$ cat src/rtl/rpn_sequencer.sv
// Handshaked command sequencer for the 4-bit RPN calculator datapath with stack occupancy tracking.
// Optional stack-clear command enabled by defining RPN_SEQ_CLR_EN.
module rpn_sequencer #(
  parameter int STACK_DEPTH = 32,
  parameter int DEPTH_W     = $clog2(STACK_DEPTH + 1)
) (
  input  logic               clk,
  input  logic               rst,
  input  logic               cmd_valid,
  input  logic               cmd_func,
  input  logic [1:0]         cmd_op,
  input  logic               cmd_clear,
  input  logic               clear_err,
  output logic               cmd_ready,
  output logic               reg1_en,
  output logic               reg2_en,
  output logic               stack_push,
  output logic               stack_pop,
  output logic               mux_sel,
  output logic [1:0]         alu_op,
  output logic               done,
  output logic               reject,
  output logic               err_ovf,
  output logic               err_unf,
  output logic [DEPTH_W-1:0] depth
);

  localparam logic [DEPTH_W-1:0] DEPTH_ZERO = DEPTH_W'(0);
  localparam logic [DEPTH_W-1:0] DEPTH_ONE  = DEPTH_W'(1);
  localparam logic [DEPTH_W-1:0] DEPTH_TWO  = DEPTH_W'(2);
  localparam logic [DEPTH_W-1:0] DEPTH_FULL = DEPTH_W'(STACK_DEPTH);

  typedef enum logic [2:0] {
    S_IDLE    = 3'd0,
    S_PUSH_IN = 3'd1,
    S_LOAD_A  = 3'd2,
    S_LOAD_B  = 3'd3,
    S_WRITE_R = 3'd4
`ifdef RPN_SEQ_CLR_EN
    ,
    S_CLEAR   = 3'd5
`endif
  } state_t;

  state_t             state_r;
  state_t             state_nxt_s;
  logic               accept_s;
  logic               ovf_set_s;
  logic               unf_set_s;
  logic               op_load_s;
  logic               done_nxt_s;
  logic [DEPTH_W-1:0] depth_nxt_s;

`ifndef RPN_SEQ_CLR_EN
  logic unused_clear_s;
  assign unused_clear_s = cmd_clear;
`endif

  assign accept_s = cmd_valid && (state_r == S_IDLE);

  // Next-state decode, command screening against stack occupancy
  always_comb begin
    state_nxt_s = state_r;
    ovf_set_s   = 1'b0;
    unf_set_s   = 1'b0;
    op_load_s   = 1'b0;
    case (state_r)
      S_IDLE: begin
        if (accept_s) begin
`ifdef RPN_SEQ_CLR_EN
          if (cmd_clear) begin
            state_nxt_s = S_CLEAR;
          end else
`endif
          if (!cmd_func) begin
            if (depth == DEPTH_FULL) begin
              ovf_set_s   = 1'b1;
              state_nxt_s = S_IDLE;
            end else begin
              state_nxt_s = S_PUSH_IN;
            end
          end else begin
            if (depth < DEPTH_TWO) begin
              unf_set_s   = 1'b1;
              state_nxt_s = S_IDLE;
            end else begin
              op_load_s   = 1'b1;
              state_nxt_s = S_LOAD_A;
            end
          end
        end else begin
          state_nxt_s = S_IDLE;
        end
      end
      S_PUSH_IN: state_nxt_s = S_IDLE;
      S_LOAD_A:  state_nxt_s = S_LOAD_B;
      S_LOAD_B:  state_nxt_s = S_WRITE_R;
      S_WRITE_R: state_nxt_s = S_IDLE;
`ifdef RPN_SEQ_CLR_EN
      // The final pop happens in the cycle where depth is still 1.
      S_CLEAR: begin
        if (depth <= DEPTH_ONE) begin
          state_nxt_s = S_IDLE;
        end else begin
          state_nxt_s = S_CLEAR;
        end
      end
`endif
      default: state_nxt_s = S_IDLE;
    endcase
  end

  // Moore strobe decode from the state register
  always_comb begin
    cmd_ready  = 1'b0;
    reg1_en    = 1'b0;
    reg2_en    = 1'b0;
    stack_push = 1'b0;
    stack_pop  = 1'b0;
    mux_sel    = 1'b0;
    case (state_r)
      S_IDLE:    cmd_ready = 1'b1;
      S_PUSH_IN: stack_push = 1'b1;
      S_LOAD_A: begin
        reg1_en   = 1'b1;
        stack_pop = 1'b1;
      end
      S_LOAD_B: begin
        reg2_en   = 1'b1;
        stack_pop = 1'b1;
      end
      S_WRITE_R: begin
        stack_push = 1'b1;
        mux_sel    = 1'b1;
      end
`ifdef RPN_SEQ_CLR_EN
      S_CLEAR:   stack_pop = (depth != DEPTH_ZERO);
`endif
      default: begin
        cmd_ready = 1'b0;
      end
    endcase
  end

  // Occupancy bookkeeping and completion detection, saturating at both ends
  always_comb begin
    depth_nxt_s = depth;
    done_nxt_s  = 1'b0;
    case (state_r)
      S_PUSH_IN, S_WRITE_R: begin
        done_nxt_s = 1'b1;
        if (depth != DEPTH_FULL) begin
          depth_nxt_s = depth + DEPTH_ONE;
        end else begin
          depth_nxt_s = depth;
        end
      end
      S_LOAD_A, S_LOAD_B: begin
        if (depth != DEPTH_ZERO) begin
          depth_nxt_s = depth - DEPTH_ONE;
        end else begin
          depth_nxt_s = depth;
        end
      end
`ifdef RPN_SEQ_CLR_EN
      S_CLEAR: begin
        done_nxt_s = (depth <= DEPTH_ONE);
        if (depth != DEPTH_ZERO) begin
          depth_nxt_s = depth - DEPTH_ONE;
        end else begin
          depth_nxt_s = depth;
        end
      end
`endif
      default: begin
        depth_nxt_s = depth;
        done_nxt_s  = 1'b0;
      end
    endcase
  end

  // State, occupancy, pulses, sticky flags and latched opcode
  always_ff @(posedge clk) begin
    if (rst) begin
      state_r <= S_IDLE;
      depth   <= DEPTH_ZERO;
      done    <= 1'b0;
      reject  <= 1'b0;
      err_ovf <= 1'b0;
      err_unf <= 1'b0;
      alu_op  <= 2'b00;
    end else begin
      state_r <= state_nxt_s;
      depth   <= depth_nxt_s;
      done    <= done_nxt_s;
      reject  <= ovf_set_s | unf_set_s;
      // Setting wins over a simultaneous clear.
      err_ovf <= ovf_set_s | (err_ovf & ~clear_err);
      err_unf <= unf_set_s | (err_unf & ~clear_err);
      if (op_load_s) begin
        alu_op <= cmd_op;
      end else begin
        alu_op <= alu_op;
      end
    end
  end

endmodule
$ cat config.mk
export PLATFORM = asap7
export DESIGN_NAME = rpn_sequencer
export DESIGN_NICKNAME = d
export VERILOG_FILES = /design/src/rtl/rpn_sequencer.sv
export SDC_FILE = /design/constraint.sdc
export NUM_CORES = 1
export LEC_CHECK = 0
export BUFFER_PORTS_ARGS = -buffer_cell BUFx2_ASAP7_75t_R
export CAP_MARGIN = 20
export CORE_MARGIN = 0.75
export CORE_UTILIZATION = 45
export CORNER = TC
export DETAILED_ROUTE_END_ITERATION = 8
export PLACE_DENSITY = 0.7
export SYNTH_ARGS = -nofsm -noshare
export SYNTH_HDL_FRONTEND = slang
export SYNTH_SLANG_ARGS = --single-unit
export TNS_END_PERCENT = 20
$ cat constraint.sdc
# times in ps, capacitances in fF
create_clock -name clk -period 380 [get_ports clk]
set_clock_uncertainty 20 [all_clocks]
set_input_delay 38 -clock clk [delete_from_list [all_inputs] [get_ports clk]]
set_output_delay 38 -clock clk [all_outputs]
set_load 0.5 [all_outputs]
==> out/results.tsv, run 1 <==
stage	metric	value	unit
run_status	status	complete, no violations	
place	Placer Congestion	0.506	
power	maximum VDD drop	2.76	mV
worst_setup_path	Crit path required time	391	ps
worst_setup_path	Critical path buffers and inverters	1	
worst_setup_path	CP Max Fanout	8	
cells_and_area	area delta synth->final	20.8	%
route	Routed Antenna Nets	0	
clock_network	Clk pin slew, worst setup/hold paths	26	ps
route	DRC	0	
clock_network	setup bufs post-CTS	0	
die	Die Span X	6.82	um
cells_and_area	Final #Nets	139	
power	total power draw	89.4	uW
sta	Final Hold Viols	0	
sta	post-route clock period utilization	83.6	%
route	Iter 0 DRT Violations	12	
sta	hold slack	4.24	ps
global_routing	total gr overflow	0	
die	DIE AREA	46.6	um^2
route	routed wire length	213	um
cells_and_area	cell area after layout	15.4	um^2
cells_and_area	final core occ	56.8	%
sta	fin crit period	318	ps
global_routing	global-route wire length before repair	361	um
cells_and_area	commonest non-fill, non-tap cell in the layout	BUFx2	
route	Vias	936	
global_routing	all-layer global routing usage	6.29	%
power	Static Leak	0.0150	uW
clock_network	CTS Buf Count	3	
worst_setup_path	CP Class	reg -> reg	
die	placement row count	19	
sta	RSZ-0062 raised after global routing	no	
global_routing	number of global-route vias before repair	955	
cells_and_area	most frequent cells in the layout	BUFx2, INVx1, DFFHQNx1	
route	drt pass-1 iters	4	
sta	Slew Viols, Final	0	
die	Initial Utilization	47.0	%
synthesis	Avg Inst Size Synth	0.122	um^2
synthesis	#FFs+latches synth	15	
cells_and_area	Fillers	182	
clock_network	CTS sink count	15	
sta	worst-margin pin slew	103	ps
die	Core Region	27.1	um^2
worst_setup_path	critical path data arrival time	329	ps
place	port bufs	24	
global_routing	largest net degree at the start of global routing	12	
cells_and_area	antenna cells	0	
route	routed length per instance	1.28	um
synthesis	Seq/Total Area, Yosys	34.3	%
die	Die Y	6.82	um
synthesis	Yosys warnings	1	
synthesis	Mapped Cells	105	
worst_setup_path	slowest CP cell	DFFHQNx1	
clock_network	CTS tree	built	
synthesis	Synth cell types	24	
clock_network	hold buffers post-CTS	2	
clock_network	Clock Latency Late Sink	42	ps
worst_setup_path	CP Capture Type	flip-flop	
clock_network	Resized cells post-CTS	0	
worst_setup_path	Crit path max-delay family	simple AND/OR/NAND/NOR gates	
clock_network	Bufs on Longest Clock Path	2	
sta	final setup fails	0	
synthesis	syn nets	114	
die	io pins	26	
synthesis	Mapped Area	12.8	um^2
sta	Max-slew headroom	67.7	%
place	HPWL after DPL	167	um
sta	maximum clock rate	3.15	GHz
clock_network	htree depth	1	
power	P per Cell Area	5800	nW/um^2
min_path	Hold/Removal Path Class	in -> reg	
job	Max-cap violations	0	
worst_setup_path	CP startpoint kind	flip-flop	
route	Via density	5.60	
cells_and_area	share of layout cells above drive strength 1	38.8	%
place	dpl cell area	15.0	um^2
sta	setup tns final	0	ps
worst_setup_path	crit-path cells	INVx2 -> AND2x4 -> FAx1 -> AND3x1 -> AO32x1 -> AO21x1 -> AND3x2	
worst_setup_path	Worst path max stage delay	83	ps
clock_network	cell at the root of the clock tree	BUFx2	
-- flip-flops by register name (all words and copies together) (netlist names) --
signal / cells
depth: 6
state_r: 3
alu_op: 2
done: 1
err_ovf: 1
err_unf: 1
reject: 1
-- synthesized netlist by cell type --
| library cell | count | area share, % |
|---|---|---|
| AND3x2 | 2 | 1.6 |
| NAND3x1 | 3 | 3.8 |
| NAND2x1 | 8 | 5.5 |
| AOI21x1 | 4 | 3.7 |
| AO32x1 | 4 | 3.7 |
| AND5x2 | 1 | 2.3 |
| BUFx6f | 2 | 2.3 |
| OR4x1 | 1 | 0.80 |
| DFFHQNx1 | 15 | 34 |
| AO21x1 | 6 | 4.1 |
| FAx1 | 1 | 1.6 |
| AND3x1 | 14 | 9.6 |
| AND2x4 | 1 | 1.1 |
| BUFx3 | 2 | 1.4 |
| BUFx4f | 1 | 0.91 |
| BUFx2 | 2 | 1.1 |
| INVx1 | 17 | 5.8 |
| NOR2x1 | 3 | 2.1 |
| INVx2 | 4 | 1.8 |
| XOR2x2 | 1 | 1.3 |
| XNOR2x2 | 1 | 1.3 |
| AND4x1 | 3 | 2.4 |
| OA211x2 | 4 | 3.7 |
| OA21x2 | 5 | 4.0 |
-- kinds of logic after synthesis --
group                    synth area share [%]
AO/OA/AOI/OAI                            19.1
flip-flops                               34.3
AND/OR/NAND/NOR                          29.1
adder cells (fa/ha/maj)                  1.60
buffers and inverters                    13.4
XOR/XNOR                                 2.51
-- final timing paths --
kind                                  from  slack, ps  cells past startpoint         to
worst max register to register  state_r[1]         62                      7   depth[4]
worst min register to register     err_unf         49                      2    err_unf
worst min-delay path             cmd_op[1]          4                      2  alu_op[1]
worst max-delay path            state_r[1]         62                      7   depth[4]
-- layout make-up --
class / count / area, um^2 / area share [%]
multi-input cells: 62 / 6.68 / 43.3
flip-flops and latches: 15 / 4.37 / 28.4
inverters: 21 / 0.977 / 6.34
repair buffers: 27 / 1.98 / 12.9
well taps: 38 / 1.11 / 7.19
clock buffers: 4 / 0.292 / 1.89
-- through the flow --
stage	cells	setup slack, ps
floorplan	105	90.5
global placement	161	66.7
detailed placement	161	64.2
finish	167	62.4
CTS	167	64.1
global route	167	53.7
-- per-layer routing --
metal  up-vias  global-route usage, %  wire length [um]  share of wire, %
M1         397                      -                 -                 -
M6           0                      0                 0                 0
M5           0                   2.88                 8               3.8
M2         478                   12.0                74                35
M3          47                   12.8               104                49
M7           -                      0                 0                 0
M4          14                   3.07                25                12
-- power breakdown --
group | switching, uW | internal, uW | total [uW]
clock | 14.3 | 10.7 | 25.0
sequential | 1.30 | 48.4 | 49.7
combinational | 7.62 | 7.11 | 14.7
total | 23.2 | 66.2 | 89.4
(Power assumes the default switching activity.)
==> run 2, diff against run 1 <==
ABC_AREA = 1   (was not set)
PLACE_DENSITY = 0.72   (was 0.7)
clock period = 290 ps   (was 380 ps; I/O delays follow)
==> out/results.tsv, run 2 <==
stage	metric	value	unit	change
clock_network	Clk pin slew, worst setup/hold paths	26	ps	about the same
min_path	worst hold start	cmd_op[0]		
sta	setup tns final	0	ps	unchanged
route	M4 wire len	21	um	-16%
worst_setup_path	Crit path max-delay family	flip-flops		
sta	RSZ-0062 raised after global routing	no		
worst_setup_path	reg2reg setup slack	15	ps	-48 ps
worst_setup_path	CP Class	reg -> reg		
cells_and_area	share of layout cells above drive strength 1	38.0	%	-0.79 points
global_routing	number of global-route vias before repair	1091		+14%
power	Comb pwr share	62.7	%	+46 points
global_routing	total gr overflow	0		unchanged
power	sw frac	44.5	%	+18 points
synthesis	Seq/Total Area, Yosys	28.8	%	-5.4 points
route	routed wire length	246	um	+15%
clock_network	CTS tree	built		
worst_setup_path	Critical path buffers and inverters	3		+2
power	Flop pwr share	29.2	%	-26 points
synthesis	Mapped Cells	126		+20%
clock_network	htree depth	1		unchanged
clock_network	cell at the root of the clock tree	BUFx2		
min_path	Min-Delay Endpoint	alu_op[0]		
place	dpl cell area	17.9	um^2	+20%
worst_setup_path	Crit path required time	303	ps	-89 ps
cells_and_area	max FFs per register	6		unchanged
synthesis	Avg Inst Size Synth	0.120	um^2	-0.96%
worst_setup_path	reg2reg start	state_r[1]		
route	routed length per instance	1.23	um	-3.6%
route	Vias	1051		+12%
route	Routed M2 length	88	um	+19%
place	port bufs	24		unchanged
sta	Max-slew headroom	79.3	%	+12 points
die	Initial Utilization	46.3	%	-0.71 points
synthesis	Yosys warnings	1		unchanged
sta	maximum clock rate	3.63	GHz	+15%
worst_setup_path	CP Capture Type	flip-flop		
clock_network	CTS Buf Count	3		unchanged
synthesis	post-synth top area share	28.8	%	-5.4 points
min_path	Hold/Removal Path Class	in -> reg		
power	maximum VDD drop	13.5	mV	+390%
sta	Final Hold Viols	0		unchanged
synthesis	asr flop ratio synth	0	%	unchanged
synthesis	Synth cell types	23		-4.2%
cells_and_area	area of the multi-input gates	8.73	um^2	+31%
route	DRC	0		unchanged
cells_and_area	cell area after layout	18.5	um^2	+20%
power	Static Leak	0.0169	uW	+13%
die	Die Y	7.30	um	+7.0%
worst_setup_path	Worst path max stage delay	73	ps	-10 ps
sta	final setup fails	0		unchanged
route	drt pass-1 iters	2		-2
synthesis	dominant cells by area after synthesis	DFFHQNx1, AOI21x1, NOR2x1		
synthesis	#FFs+latches synth	15		unchanged
worst_setup_path	crit-path cells	INVx4 -> NAND2x2 -> BUFx6f -> XOR2x2 -> AND2x4 -> INVx2 -> NOR2x1 -> OAI21x1 -> AOI21x1		
place	Setup Slack @ Placement	12.1	ps	-52.1 ps
cells_and_area	largest registers	depth x6, state_r x3, alu_op x2		
worst_setup_path	CP startpoint kind	flip-flop		
route	Via density	5.26		-6.2%
synthesis	post-synth top area cell	DFFHQNx1		
synthesis	Mapped Area	15.2	um^2	+19%
worst_setup_path	Worst R2R End	depth[5]		
place	HPWL after DPL	211	um	+26%
synthesis	syn nets	135		+18%
route	WL M3	125	um	+20%
synthesis	Synth top cells by count	INVx1, AOI21x1, DFFHQNx1		
cells_and_area	most frequent cells in the layout	BUFx2, INVx1, AOI21x1		
worst_setup_path	CP Max Fanout	9		+1
global_routing	global-route wire length before repair	438	um	+21%
worst_setup_path	slowest CP cell	DFFHQNx1		
clock_network	Bufs on Longest Clock Path	2		unchanged
worst_setup_path	Reg2Reg Depth	9		+2
power	P per Cell Area	22500	nW/um^2	+290%
cells_and_area	area delta synth->final	22.0	%	
power	Sw Pwr	185	uW	+700%
die	DIE AREA	53.3	um^2	+15%
place	Placer Congestion	0.459		-9.2%
min_path	hold depth	3		+1
power	Clock Power Share	8.0	%	-20 points
global_routing	all-layer global routing usage	6.72	%	+0.43 points
sta	Slew Viols, Final	0		unchanged
job	Max-cap violations	0		unchanged
route	Routed Antenna Nets	0		unchanged
cells_and_area	Seq. cell area	4.39	um^2	+0.33%
cells_and_area	antenna cells	0		unchanged
cells_and_area	Final #Nets	168		+21%
route	Iter 0 DRT Violations	20		+8
sta	post-route clock period utilization	95.0	%	+11 points
sta	fin crit period	275	ps	-42.1 ps
synthesis	most frequent cell after synthesis	INVx1		
cells_and_area	Fillers	190		+4.4%
cells_and_area	commonest non-fill, non-tap cell in the layout	BUFx2		
die	io pins	26		unchanged
die	Die Span X	7.30	um	+7.0%
power	Pint	231	uW	+250%
synthesis	ys flop type	DFFHQNx1		
clock_network	CTS sink count	15		unchanged
global_routing	largest net degree at the start of global routing	10		-2
die	placement row count	21		+2
sta	PnR worst setup slack	14.5	ps	-47.9 ps
run_status	status	complete, no violations		
worst_setup_path	critical path data arrival time	288	ps	-41 ps
die	Core Region	32.8	um^2	+21%
clock_network	Clock Latency Late Sink	43	ps	about the same
cells_and_area	Biggest register	depth		
sta	worst-margin pin slew	66.1	ps	-37.3 ps
run 2: cell count changes in the layout (fill, tap and decap cells not counted), moves of 4 or more:
cell | previous run | this run
OAI21x1 | 0 | 7
OA211x2 | 4 | 0
XOR2x1 | 0 | 4
AO32x1 | 4 | 0
AOI21x1 | 4 | 15
AND3x1 | 14 | 6
NOR2x1 | 3 | 12
INVx1 | 17 | 23
run 2: kinds of logic (layout without fill, tap and decap cells):
group           after synthesis  after routing  share of synthesized area, %
flops                        15             15                          28.8
buf+inv                      33             65                          13.6
fa+ha+maj                     1              1                          1.35
simple gates                 35             35                          22.4
compound gates               33             33                          23.9
xor+xnor                      9              9                          9.90
run 2: worst min-delay path, stage by stage:
cell and delay, ps:
BUFx2 15, BUFx2 17, OA21x2 22
run 2: worst max path at each step:
stage | start | endpoint | slack [ps] | depth (start not counted)
after floorplan | state_r[1] | depth[5] | 20 | 9
after global placement | state_r[1] | depth[5] | 16 | 9
after detailed placement | state_r[1] | depth[5] | 12 | 9
after CTS | state_r[2] | stack_push | 11 | 4
after global routing | state_r[1] | depth[5] | 3 | 9
final | state_r[1] | depth[5] | 15 | 9
run 2: cell type report:
type	count	area share, %
clock buffer	4	1.58
inverter	28	7.17
multi-input combinational	78	47.2
sequential	15	23.7
tap	42	6.62
timing repair buffer	33	13.7
run 2: per-layer routing:
metal  part of all wire (%)  vias up  global-route usage (%)
M1                        -      443                       -
M2                       36      536                    13.7
M3                       51       56                    14.1
M4                      8.5       16                    2.04
M5                      4.1        0                    3.01
M6                        0        0                       0
M7                        0        -                       0
run 2: repair_timing:
action | in CTS | in global routing
setup buffers | 0 | 0
endpoints found under the setup margin | 0 | 1
gates resized for setup | 0 | 1
hold buffers | 4 | 0
endpoints found under the hold margin | 5 | 0
run 2: power groups by stage:
| stage | registers, uW | logic (uW) | clock network [uW] |
|---|---|---|---|
| floorplan | 122 | 227 | 0 |
| global placement | 124 | 259 | 0 |
| detailed placement | 125 | 262 | 0 |
| CTS | 122 | 263 | 34.3 |
| global route | 124 | 277 | 36.2 |
| finish | 122 | 261 | 33.4 |
run 2: through the flow:
| step | hold slack [ps] | util, % | instances | total power [uW] |
|---|---|---|---|---|
| finish | 4.03 | 56.5 | 200 | 416 |
| global route | 0.743 | 56.5 | 200 | 437 |
| CTS | 2.60 | 56.4 | 200 | 419 |
| detailed placement | 36.9 | 54.7 | 192 | 387 |
| global placement | 36.7 | 54.7 | 192 | 383 |
| floorplan | 19.8 | - | 126 | 349 |
